[src/rtl/alu_pkg.sv]
// Shared ALU definitions: operation encodings and flag bit positions used by
// the pipelined add/subtract unit.
package alu_pkg;

  typedef enum logic [1:0] {
    OP_ADD      = 2'b00,
    OP_SUB      = 2'b01,
    OP_SUBU_SAT = 2'b10,
    OP_SUBS_SAT = 2'b11
  } op_e;

  localparam int FLAG_CARRY = 0;
  localparam int FLAG_OVF   = 1;
  localparam int FLAG_ZERO  = 2;
  localparam int FLAG_NEG   = 3;
  localparam int NUM_FLAGS  = 4;

endpackage

[src/rtl/addsub_chunk.sv]
// One slice of the split carry chain: CW-bit add with carry-in, returning the
// carry-out and the carry into the slice MSB (used for signed overflow).
module addsub_chunk #(
  parameter int CW = 16
) (
  input  logic [CW-1:0] a,
  input  logic [CW-1:0] b,
  input  logic          cin,
  output logic [CW-1:0] sum,
  output logic          cout,
  output logic          cmsb
);

  logic [CW:0] full;

  assign full = {1'b0, a} + {1'b0, b} + {{CW{1'b0}}, cin};
  assign sum  = full[CW-1:0];
  assign cout = full[CW];
  // Carry into the MSB recovered from the MSB sum bit; works for CW == 1 too.
  assign cmsb = full[CW-1] ^ a[CW-1] ^ b[CW-1];

endmodule

[src/rtl/pipelined_addsub.sv]
// Pipelined WIDTH-bit add/subtract with wrap or saturating modes; stage k adds
// operand chunk k, and the whole pipe advances as one under valid/ready.
module pipelined_addsub
  import alu_pkg::*;
#(
  parameter int WIDTH  = 32,
  parameter int STAGES = 2
) (
  input  logic             clk,
  input  logic             reset,
  input  logic             in_valid,
  output logic             in_ready,
  input  logic [1:0]       op,
  input  logic [WIDTH-1:0] in1,
  input  logic [WIDTH-1:0] in2,
  output logic             out_valid,
  input  logic             out_ready,
  output logic [WIDTH-1:0] Out,
  output logic             carry,
  output logic             ovf,
  output logic             zero,
  output logic             neg
);

  localparam int CW = WIDTH / STAGES;

  logic adv;

  assign adv      = ~out_valid | out_ready;
  assign in_ready = adv;

  for (genvar k = 0; k < STAGES; k++) begin : g_stage
    logic [WIDTH-1:k*CW]    a_src;   // operand chunks k.. still to be added
    logic [WIDTH-1:k*CW]    b_src;
    logic [k*CW+CW-1:0]     s_new;   // result chunks 0..k
    logic                   cin;
    logic                   v_src;
    op_e                    op_src;
    logic [CW-1:0]          sum;
    logic                   cout;
    logic                   valid_q;

    if (k == 0) begin : g_src
      assign op_src = op_e'(op);
      assign a_src  = in1;
      assign b_src  = (op_src == OP_ADD) ? in2 : ~in2;
      assign cin    = (op_src != OP_ADD);
      assign v_src  = in_valid;
      assign s_new  = sum;
    end else begin : g_src
      assign op_src = g_stage[k-1].g_mid.op_q;
      assign a_src  = g_stage[k-1].g_mid.a_q;
      assign b_src  = g_stage[k-1].g_mid.b_q;
      assign cin    = g_stage[k-1].g_mid.c_q;
      assign v_src  = g_stage[k-1].valid_q;
      assign s_new  = {sum, g_stage[k-1].g_mid.s_q};
    end

    // NOTE: sequential state is always assigned with <= so every stage samples
    // the previous stage's pre-edge value.
    always_ff @(posedge clk or posedge reset) begin
      if (reset)    valid_q <= 1'b0;
      else if (adv) valid_q <= v_src;
    end

    if (k < STAGES - 1) begin : g_mid
      logic                  cmsb_unused;
      logic [WIDTH-1:(k+1)*CW] a_q;
      logic [WIDTH-1:(k+1)*CW] b_q;
      logic [(k+1)*CW-1:0]   s_q;
      logic                  c_q;
      op_e                   op_q;

      addsub_chunk #(.CW(CW)) u_chunk (
        .a    (a_src[k*CW +: CW]),
        .b    (b_src[k*CW +: CW]),
        .cin  (cin),
        .sum  (sum),
        .cout (cout),
        .cmsb (cmsb_unused)
      );

      // NOTE: datapath registers are reset as well, so a discarded beat can
      // never leave residue that is observable after reset.
      always_ff @(posedge clk or posedge reset) begin
        if (reset) begin
          a_q  <= '0;
          b_q  <= '0;
          s_q  <= '0;
          c_q  <= 1'b0;
          op_q <= OP_ADD;
        end else if (adv && v_src) begin
          a_q  <= a_src[WIDTH-1:(k+1)*CW];
          b_q  <= b_src[WIDTH-1:(k+1)*CW];
          s_q  <= s_new;
          c_q  <= cout;
          op_q <= op_src;
        end
      end
    end else begin : g_last
      logic                 cmsb;
      logic                 ovf_raw;
      logic [WIDTH-1:0]     res;
      logic [NUM_FLAGS-1:0] flags_d;
      logic [NUM_FLAGS-1:0] flags_q;
      logic [WIDTH-1:0]     out_q;

      addsub_chunk #(.CW(CW)) u_chunk (
        .a    (a_src[k*CW +: CW]),
        .b    (b_src[k*CW +: CW]),
        .cin  (cin),
        .sum  (sum),
        .cout (cout),
        .cmsb (cmsb)
      );

      assign ovf_raw = cmsb ^ cout;

      // NOTE: every always_comb output gets a default first so no path can
      // leave it unassigned and infer a latch.
      always_comb begin
        res     = s_new;
        flags_d = '0;
        if (op_src == OP_SUBU_SAT && !cout)
          res = '0;
        else if (op_src == OP_SUBS_SAT && ovf_raw)
          res = a_src[WIDTH-1] ? {1'b1, {(WIDTH-1){1'b0}}} : {1'b0, {(WIDTH-1){1'b1}}};
        // carry/ovf describe the raw operation; zero/neg the clamped result.
        flags_d[FLAG_CARRY] = (op_src == OP_ADD) ? cout : ~cout;
        flags_d[FLAG_OVF]   = ovf_raw;
        flags_d[FLAG_ZERO]  = (res == '0);
        flags_d[FLAG_NEG]   = res[WIDTH-1];
      end

      always_ff @(posedge clk or posedge reset) begin
        if (reset) begin
          out_q   <= '0;
          flags_q <= '0;
        end else if (adv && v_src) begin
          out_q   <= res;
          flags_q <= flags_d;
        end
      end
    end
  end

  assign out_valid = g_stage[STAGES-1].valid_q;
  assign Out       = g_stage[STAGES-1].g_last.out_q;
  assign carry     = g_stage[STAGES-1].g_last.flags_q[FLAG_CARRY];
  assign ovf       = g_stage[STAGES-1].g_last.flags_q[FLAG_OVF];
  assign zero      = g_stage[STAGES-1].g_last.flags_q[FLAG_ZERO];
  assign neg       = g_stage[STAGES-1].g_last.flags_q[FLAG_NEG];

endmodule
[config.mk]
export PLATFORM = ihp-sg13g2
export DESIGN_NAME = pipelined_addsub
export DESIGN_NICKNAME = d
export VERILOG_FILES = /design/src/rtl/alu_pkg.sv /design/src/rtl/addsub_chunk.sv /design/src/rtl/pipelined_addsub.sv
export SDC_FILE = /design/constraint.sdc
export NUM_CORES = 1
export LEC_CHECK = 0
export ABC_AREA = 1
export BUFFER_PORTS_ARGS = -buffer_cell sg13g2_buf_2
export CAP_MARGIN = 10
export CORE_ASPECT_RATIO = 1.1
export CORE_UTILIZATION = 25
export CTS_CLUSTER_DIAMETER = 80
export DETAILED_ROUTE_END_ITERATION = 6
export SYNTH_ARGS = -nofsm -noshare
export SYNTH_HDL_FRONTEND = slang
export SYNTH_HIERARCHICAL = 1
export SYNTH_SLANG_ARGS = --single-unit
export TNS_END_PERCENT = 1
[constraint.sdc]
create_clock -name clk -period 3.82 [get_ports clk]
set_clock_uncertainty 0.15 [all_clocks]
set_input_delay 0.764 -clock clk [delete_from_list [all_inputs] [get_ports clk]]
set_output_delay 0.764 -clock clk [all_outputs]
set_load 0.1 [all_outputs]
### Word level (Yosys, flattened, before mapping)

Index checks and enable logic that the tools add are counted.

| word-level totals | value |
|---|---|
| bits in registers | 89 |
| latch bits | 0 |
| RAM bits | 0 |
| ROM bits | 0 |
| input bits | 70 |
| output and inout bits | 38 |
| memories kept | 0 |

| operators by class | value |
|---|---|
| add/sub/neg operators | 4 |
| multipliers | 0 |
| divide/modulo/power cells | 0 |
| magnitude comparators | 0 |
| equal/unequal tests | 2 |
| shifts and indexed selects | 0 |
| muxes and demuxes | 5 |
| bitwise gates (word level) | 7 |
| reductions and logical operators | 9 |

Operator list:

| operator | count |
|---|---|
| two-way mux 32 bit | 4 |
| adder 16 x 16 -> 17 bit | 2 |
| adder 17 x 1 -> 17 bit | 2 |
| logical NOT 32 bit | 1 |
| inverter 32 bit | 1 |
| equality test 2 bit, second input constant | 2 |
| logical AND 1 bit | 4 |
| logical NOT 2 bit | 2 |
| bitwise XOR 1 bit | 3 |
| inverter 1 bit | 2 |
| nonzero test 2 bit | 1 |
| logical NOT 1 bit | 1 |
| two-way mux 1 bit | 1 |
| OR 1 bit | 1 |

### Depth between registers and ports, before layout

Gate-level depths: netlist of the first run.

| depth | value |
|---|---|
| depth in word-level cells | 9 |
| gate-level depth with buffers | 32 |

### Modules after synthesis

Netlist of the first run, hierarchy kept.

Modules (own cells, without submodules):

| module | instances | cells an instance | area each (um^2) | sequential area each (um^2) |
|---|---|---|---|---|
| pipelined_addsub | 1 | 404 | 7774.7 | 4311.0 |
| addsub_chunk | 2 | 135 | 1210.2 | 0.0 |

### Worst setup path after synthesis of the first run

OpenSTA, ideal clock, no wires.

| timing path | value |
|---|---|
| kind | input -> register |
| start point | in op[0] |
| end point | reg g_stage[0].g_mid.s_q[15] |
| setup time | 0.122 ns |
| arrival time | 2.480 ns |
| slack | 1.069 ns |
| stages on the path | 23 |
| cell sequence | nor2_1 -> buf_1 -> xnor2_1 -> nor2_2 -> o21ai_1 -> nand2_1 -> nand2_2 -> nand2_2 -> nand2_2 -> nand2_2 -> nand2_2 -> nand3_1 -> nand2_1 -> nand3_1 -> nand2_2 -> nand2_2 -> nand2_2 -> nand2_2 -> nand2_2 -> nand2_2 -> nand3_1 -> nand2_2 -> mux2_1 |

| on the way | value |
|---|---|
| word-level cells in the longest chain between the ends | 4 |

RTL lines:

| item | RTL line | source |
|---|---|---|
| from (decl) | pipelined_addsub.sv:13 | `input logic [1:0] op,` |
| logical NOT 2 bit | pipelined_addsub.sv:46 | `assign b_src = (op_src == OP_ADD) ? in2 : ~in2;` |
| two-way mux 32 bit | pipelined_addsub.sv:46 |  |
| net g_stage[0].b_src, one bit | pipelined_addsub.sv:34 | `logic [WIDTH-1:k*CW] b_src;` |
| adder 16 x 16 -> 17 bit | addsub_chunk.sv:16 | `assign full = {1'b0, a} + {1'b0, b} + {{CW{1'b0}}, cin};` |
| adder 17 x 1 -> 17 bit | addsub_chunk.sv:16 |  |
| net g_stage[0].s_new[15] | pipelined_addsub.sv:35 | `logic [k*CW+CW-1:0] s_new;` |
| to (signal assigned) | pipelined_addsub.sv:95 | `s_q <= s_new;` |
| to (decl) | pipelined_addsub.sv:70 | `logic [(k+1)*CW-1:0] s_q;` |

The timed path passes the listed nets, and every way through them passes these cells.
A chain may end at the register's enable or synchronous reset.

### Worst setup path in the final report of the first run

| timing path | value |
|---|---|
| start point | reg g_stage[0].g_mid.a_q[16] in the netlist's numbering |
| end point | reg g_stage[1].g_last.flags_q[2] |

RTL lines:

| item | RTL line | source |
|---|---|---|
| from (decl) | pipelined_addsub.sv:68 | `logic [WIDTH-1:(k+1)*CW] a_q;` |
| from (signal assigned) | pipelined_addsub.sv:93 | `a_q <= a_src[WIDTH-1:(k+1)*CW];` |
| adder 16 x 16 -> 17 bit * | addsub_chunk.sv:16 |  |
| adder 17 x 1 -> 17 bit * | addsub_chunk.sv:16 |  |
| net g_stage[1].cout | pipelined_addsub.sv:40 | `logic cout;` |
| bitwise XOR 1 bit | pipelined_addsub.sv:117 | `assign ovf_raw = cmsb ^ cout;` |
| logical AND 1 bit | pipelined_addsub.sv:126 | `else if (op_src == OP_SUBS_SAT && ovf_raw)` |
| two-way mux 32 bit | pipelined_addsub.sv:126 |  |
| two-way mux 32 bit * | pipelined_addsub.sv:124 | `if (op_src == OP_SUBU_SAT && !cout)` |
| logical NOT 32 bit * | pipelined_addsub.sv:131 | `flags_d[FLAG_ZERO] = (res == '0);` |
| to (signal assigned) | pipelined_addsub.sv:141 | `flags_q <= flags_d;` |
| to (decl) | pipelined_addsub.sv:105 | `logic [NUM_FLAGS-1:0] flags_q;` |

The timed path passes the listed nets; every way through them passes the cells marked *.

==> summary.txt, run 1 <==
Global routing
  • Largest net degree at the start of global routing: 17
  • Initial antenna violation count: 0
  • Global route overflow: 0
  • First-pass GRT wire length: 31200 um
  • Vias in the first global route: 4809
  • GRT Util Overall: 4.92%

Timing
  • Slew HR: 88.7%
  • RSZ-0062 raised after global routing: no
  • Final-report setup violation count: 0
  • Fmax achieved: 349 MHz
  • Total Neg Setup Slack: 0 ps
  • Tcrit/Tclk final: 75.0%
  • Final hold vios: 0
  • Final Slew Violations: 0
  • Max-fanout violation count: 1
  • Min Tclk post-route: 2870 ps
  • Worst-margin pin slew: 283 ps

Logic synthesis
  • Post-synth cell types: 24
  • Synthesized cell area: 10200 um2
  • Top cells by area, synth: dfrbpq_1 (42%), nand2_2 (9.7%), mux2_1 (8.7%)
  • Primary FF master, synth: dfrbpq_1
  • Synthesized Nets: 744
  • Most frequent cells after synthesis: nand2_1 (110), nand2_2 (91), dfrbpq_1 (88), nor2_1 (72), a21oi_1 (58)
  • Sequential area share after synthesis: 42.3%
  • Leading area contributor after synthesis: dfrbpq_1
  • Register bit total from synthesis: 88
  • Top-count cell post-synth: nand2_1
  • Synth warn: 5
  • Post-synthesis cell count: 674
  • Mapped Avg Cell Area: 15.1 um2
  • Synth top area share: 42.3%

Detailed routing
  • Initial DRC Count: 176
  • Via density: 5.42
  • DRT Pass-1 Iters: 4
  • DR DRC count: 0
  • DR vias: 4491
  • Routed Antenna Nets: 0
  • Final WL: 20400 um
  • Drt wl/cell: 24.7 um

Floorplan
  • # rows: 55
  • Chip height: 247 um
  • IO Count: 108
  • Tap cells: 0
  • Die W: 228 um
  • Core Region: 39900 um2
  • Die area: 56200 um2
  • Initial core utilization: 25.5%

Setup path
  • Critical Path End: g_stage[1].g_last.flags_q[2]$_DFFE_PP0P_
  • FF-to-FF Start: g_stage[0].g_mid.a_q[16]$_DFFE_PP0P_
  • Peak fanout along the critical path: 8
  • CP top delay family: simple AND/OR/NAND/NOR gates
  • Buf+Inv Stages, Crit Path: 2
  • Critical path startpoint category: register
  • Crit path DAT: 2900 ps
  • Worst R2R Setup Slack: 950 ps
  • CP max stage delay: 270 ps
  • Critical path data required time: 3860 ps
  • Most frequent CP cell: nand2_2
  • Stages on worst setup path: 32
  • CP endpoint kind: register
  • RR Endpoint: g_stage[1].g_last.flags_q[2]$_DFFE_PP0P_
  • Cell count of the worst reg-to-reg path: 32
  • Crit path from: g_stage[0].g_mid.a_q[16]$_DFFE_PP0P_
  • Max stage delay cell, worst path: nand3_1
  • Setup CP Type: reg2reg

Power and ir drop
  • VDD IR max: 4.48 mV
  • Clock network power share: 20.8%
  • Psw: 1.64 mW
  • Register share of total power: 39.5%
  • PwrDens: 370 nW/um2
  • Leak pwr: 1800 nW
  • Internal power: 2.81 mW
  • Switching portion of total power: 36.8%
  • Combinational share of power: 39.6%

CTS
  • TritonCTS Sinks: 88
  • Clock Path Buffers: 2
  • CTS buffer count: 17
  • Post_cts resized: 0
  • H-tree depth: 4
  • TritonCTS clock tree: built
  • Clk slew on worst S/H paths: 30 ps
  • Post-CTS setup buffers: 0
  • CTS Hold Bufs: 0
  • Clk Latency, worst-skew pair: 300 ps
  • Root Driver: buf_8

Cells and area
  • Final Core Density: 30.2%
  • Synth-to-Final Area Change: 18.1%
  • Final #Nets: 892
  • ANT cells: 0
  • Layout cell share with drive strength beyond 1: 28.6%

Place
  • GP Congestion: 0.489
  • Detailed placement HPWL: 17400 um
  • PortBufs: 107

Status
  • Failing checks: max-fanout violations
  • Status: complete, but fails checks

Run
  • Max_cap viols: 0

Worst hold path
  • Hold Path Class: reg2reg
## registers in the layout (all words and copies together) (netlist names)
register	cells
g_stage.g_mid.b_q	16
g_stage.g_mid.c_q	1
g_stage.g_mid.s_q	16
out_valid	1
Out	31
g_stage.g_last.flags_q	4
g_stage.g_mid.op_q	2
g_stage.valid_q	1
g_stage.g_mid.a_q	16
## layout make-up
type                            count  area, um2
Inverter                           44        245
Multi-Input combinational cell    516       5370
Clock inverter                      8       43.5
Clock buffer                       17        749
Timing Repair Buffer              155       1320
Fill cell                        2723      27900
Sequential cell                    88       4310
## placed cells by master, fill, tap and decap left out
cell type / instances
buf_8: 1
mux2_1: 49
nand2b_2: 2
buf_1: 46
xnor2_1: 36
or2_1: 20
buf_2: 109
a21oi_2: 4
a21oi_1: 58
nand2_2: 91
nor2_1: 72
inv_2: 3
nor2b_1: 4
and2_1: 1
or2_2: 2
nand2b_1: 5
inv_1: 49
buf_16: 16
nand2_1: 110
dfrbpq_1: 88
nand3_1: 11
xor2_1: 30
nor2_2: 9
o21ai_1: 12
## metrics by stage
step | cell area [um2] | worst slack [ps] | hold slack [ps] | instances | total power [mW]
2_1_floorplan | 10200 | 1070 | 128 | 674 | 3.18
3_3_place_gp | 11300 | 841 | 137 | 803 | 3.56
3_5_place_dp | 11300 | 806 | 143 | 803 | 3.57
4_1_cts | 12000 | 944 | 149 | 828 | 4.50
5_1_grt | 12000 | 620 | 174 | 828 | 4.69
6_report | 12000 | 954 | 147 | 828 | 4.45
## worst min-delay path by stage
stage | start | to | slack [ps] | cells after the start
after CTS | g_stage[1].g_last.flags_q[2]$_DFFE_PP0P_ | g_stage[1].g_last.flags_q[2]$_DFFE_PP0P_ | 150 | 2
after global placement | g_stage[1].g_last.flags_q[2]$_DFFE_PP0P_ | g_stage[1].g_last.flags_q[2]$_DFFE_PP0P_ | 140 | 2
after global routing | g_stage[1].g_last.flags_q[2]$_DFFE_PP0P_ | g_stage[1].g_last.flags_q[2]$_DFFE_PP0P_ | 170 | 2
after detailed placement | Out[7]$_DFFE_PP0P_ | Out[7]$_DFFE_PP0P_ | 140 | 2
final | g_stage[1].g_last.flags_q[2]$_DFFE_PP0P_ | g_stage[1].g_last.flags_q[2]$_DFFE_PP0P_ | 150 | 2
after floorplan | g_stage[0].valid_q$_DFFE_PP0P_ | out_valid$_DFFE_PP0P_ | 130 | 2
## logic make-up (layout without fill, tap and decap cells)
kind of cell	after synthesis	count (layout)	synth area share (%)
compound gates	74	74	6.80
xor+xnor	66	66	9.40
buf+inv	70	224	5.02
flops	88	88	42.3
mux	49	49	8.72
simple gates	327	327	27.8
## power by group through the flow
stage               registers, mW  clock network, mW  logic [mW]
detailed placement           1.78                  0        1.79
global route                 1.80              0.977        1.92
CTS                          1.77              0.937        1.79
finish                       1.76              0.927        1.77
global placement             1.78                  0        1.78
floorplan                    2.34                  0       0.840
## per-layer routing
layer / global-route usage, % / wire length (um) / vias up
Metal1: - / - / 2502
Metal3: 7.95 / 8930 / 35
Metal5: 0 / 0 / -
Metal2: 12.1 / 11400 / 1954
Metal4: 0 / 123 / 0
## worst reg2reg max path, delay by kind of cell (launching register included)
kind | cells | stage delay [ps]
buffers and inverters | 2 | 370
xor gates and xnor gates | 1 | 190
AOI/OAI and AO/OA | 1 | 120
DFF | 1 | 200
and+or+nand+nor | 28 | 1710
Note: power is estimated with default switching activity, not from simulation.
==> inputs of run 2 (changes only) <==
- ABC_AREA: 1 -> 0
- clock period: 3.82 -> 2.8 ns (I/O delays scaled with it)
==> summary.txt, run 2 <==
Timing
  • Final hold vios: 0
  • Final Slew Violations: 0
  • Final-report setup violation count: 0
  • Max-fanout violation count: 1
  • Slew HR: 87.4%
  • Total Neg Setup Slack: 0 ps
  • Worst-margin pin slew: 317 ps
  • Fmax achieved: 394 MHz
  • RSZ-0062 raised after global routing: no
  • Tcrit/Tclk final: 90.7%
  • Min Tclk post-route: 2540 ps

Logic synthesis
  • Post-synth cell types: 29
  • Leading area contributor after synthesis: dfrbpq_1
  • Most frequent cells after synthesis: dfrbpq_1 (88), o21ai_1 (82), nand2_1 (81), xnor2_1 (64), a21oi_1 (53)
  • Synthesized cell area: 10100 um2
  • Register bit total from synthesis: 88
  • Synthesized Nets: 710
  • Primary FF master, synth: dfrbpq_1
  • Top cells by area, synth: dfrbpq_1 (43%), xnor2_1 (9.2%), o21ai_1 (7.4%)
  • Post-synthesis cell count: 640
  • Top-count cell post-synth: dfrbpq_1
  • Mapped Avg Cell Area: 15.8 um2
  • Sequential area share after synthesis: 42.6%
  • Synth warn: 5
  • Synth top area share: 42.6%

Setup path
  • Critical Path End: Out[3]$_DFFE_PP0P_
  • Setup CP Type: reg2reg
  • CP max stage delay: 300 ps
  • Crit path DAT: 2560 ps
  • Peak fanout along the critical path: 8
  • Buf+Inv Stages, Crit Path: 3
  • Critical path startpoint category: register
  • FF-to-FF Start: g_stage[0].g_mid.b_q[26]$_DFFE_PP0P_
  • CP cell instances: xor2_1 > nand3_1 > nor2_1 > a22oi_1 > a221oi_1 > buf_2 > xor2_1 > nand3_1 > nor2_2 > buf_8 > buf_1 > a21oi_1 > o21ai_1
  • Critical path data required time: 2820 ps
  • Worst R2R Setup Slack: 260 ps
  • Cell count of the worst reg-to-reg path: 13
  • Stages on worst setup path: 13
  • Crit path from: g_stage[0].g_mid.b_q[26]$_DFFE_PP0P_
  • RR Endpoint: Out[3]$_DFFE_PP0P_
  • CP top delay family: simple AND/OR/NAND/NOR gates
  • Max stage delay cell, worst path: xor2_1
  • CP endpoint kind: register

CTS
  • Clock Path Buffers: 2
  • Root Driver: buf_8
  • TritonCTS Sinks: 88
  • CTS Hold Bufs: 0
  • Clk Latency, worst-skew pair: 300 ps
  • TritonCTS clock tree: built
  • CTS buffer count: 17
  • H-tree depth: 4
  • Clk slew on worst S/H paths: 30 ps

Cells and area
  • Final #Nets: 869
  • Max FFs per register: 31
  • Layout cell share with drive strength beyond 1: 17.0%
  • ANT cells: 0
  • Synth-to-Final Area Change: 19.7%
  • Most frequent cells in the layout: buf_2 (116), dfrbpq_1 (88), o21ai_1 (82)
  • Commonest non-fill, non-tap cell in the layout: buf_2

Global routing
  • Vias in the first global route: 4964
  • Global route overflow: 0
  • First-pass GRT wire length: 33600 um
  • GRT Util Overall: 5.26%
  • Largest net degree at the start of global routing: 17
  • Initial antenna violation count: 0

Status
  • Failing checks: max-fanout violations
  • Status: complete, but fails checks

Detailed routing
  • DR DRC count: 0
  • DR vias: 4875
  • Wire length on Metal4: 410 um
  • Metal3 wire len: 9730 um
  • Via density: 6.06
  • Final WL: 22000 um
  • Metal2 WL: 11900 um
  • DRT Pass-1 Iters: 5
  • Drt wl/cell: 27.4 um
  • Initial DRC Count: 233
  • Routed Antenna Nets: 0

Floorplan
  • Core Region: 39800 um2
  • # rows: 55
  • Die W: 227 um
  • Die area: 55800 um2
  • Tap cells: 0
  • Chip height: 246 um
  • IO Count: 108
  • Initial core utilization: 25.4%

Power and ir drop
  • PwrDens: 482 nW/um2
  • Tot Pwr: 5.84 mW
  • Leak pwr: 1790 nW
  • VDD IR max: 3.41 mV

Worst hold path
  • Hold Path Class: reg2reg

Run
  • Max_cap viols: 0

Place
  • Detailed placement HPWL: 18600 um
  • GP Congestion: 0.496
  • PortBufs: 107
run 2: cell type report:
class / instances / area, um2
inverters: 19 / 103
repair buffers: 166 / 1430
flip-flops and latches: 88 / 4310
fillers: 2679 / 27700
clock inverters: 8 / 43.5
clock buffers: 17 / 749
multi-input cells: 507 / 5470
run 2: power by group:
group	internal, mW	switching (mW)
registers	2.24	0.206
clock network	0.863	0.394
logic	0.654	1.48
run 2: repair_timing:
item,in CTS,in global routing
setup buffers,0,2
endpoints found under the hold margin,0,0
gates resized for setup,0,1
endpoints found under the setup margin,0,24
run 2: stage by stage:
stage | utilization (%) | hold slack, ps | std cells | worst slack [ps] | instance area (um2)
2_1_floorplan | - | 132 | 640 | 207 | 10100
3_3_place_gp | 28.4 | 122 | 778 | 173 | 11300
3_5_place_dp | 28.4 | 126 | 778 | 151 | 11300
4_1_cts | 30.4 | 135 | 803 | 149 | 12100
5_1_grt | 30.4 | 144 | 805 | 20.5 | 12100
6_report | 30.4 | 130 | 805 | 260 | 12100
run 2: metal layers:
metal,GRT usage (%),part of all wire (%),up-vias
Metal4,0,1.9,0
Metal3,8.29,44,74
Metal1,-,-,2619
Metal2,13.2,54,2182
Metal5,0,0,-
run 2: cell families after synthesis:
kind of cell | Yosys count | share of synthesized area [%]
xor gates and xnor gates | 95 | 13.6
AOI/OAI and AO/OA | 171 | 16.7
and+or+nand+nor | 202 | 16.7
DFF | 88 | 42.6
muxes | 39 | 6.99
buffers and inverters | 45 | 3.41
run 2: worst reg2reg max path, stage delays in order (launching register included):
cell      delay, ps
dfrbpq_1        250
xor2_1          300
nand3_1         200
nor2_1          150
a22oi_1         130
a221oi_1        190
buf_2           140
xor2_1          160
nand3_1         150
nor2_2          180
buf_8           130
buf_1           130
a21oi_1          70
o21ai_1         100
run 2: worst min path at each step:
stage,startpoint,end,depth (start not counted)
after floorplan,g_stage[0].valid_q$_DFFE_PP0P_,out_valid$_DFFE_PP0P_,2
after global placement,Out[30]$_DFFE_PP0P_,Out[30]$_DFFE_PP0P_,2
after detailed placement,Out[16]$_DFFE_PP0P_,Out[16]$_DFFE_PP0P_,2
after CTS,Out[0]$_DFFE_PP0P_,Out[0]$_DFFE_PP0P_,2
after global routing,Out[17]$_DFFE_PP0P_,Out[17]$_DFFE_PP0P_,2
final,Out[22]$_DFFE_PP0P_,Out[22]$_DFFE_PP0P_,2
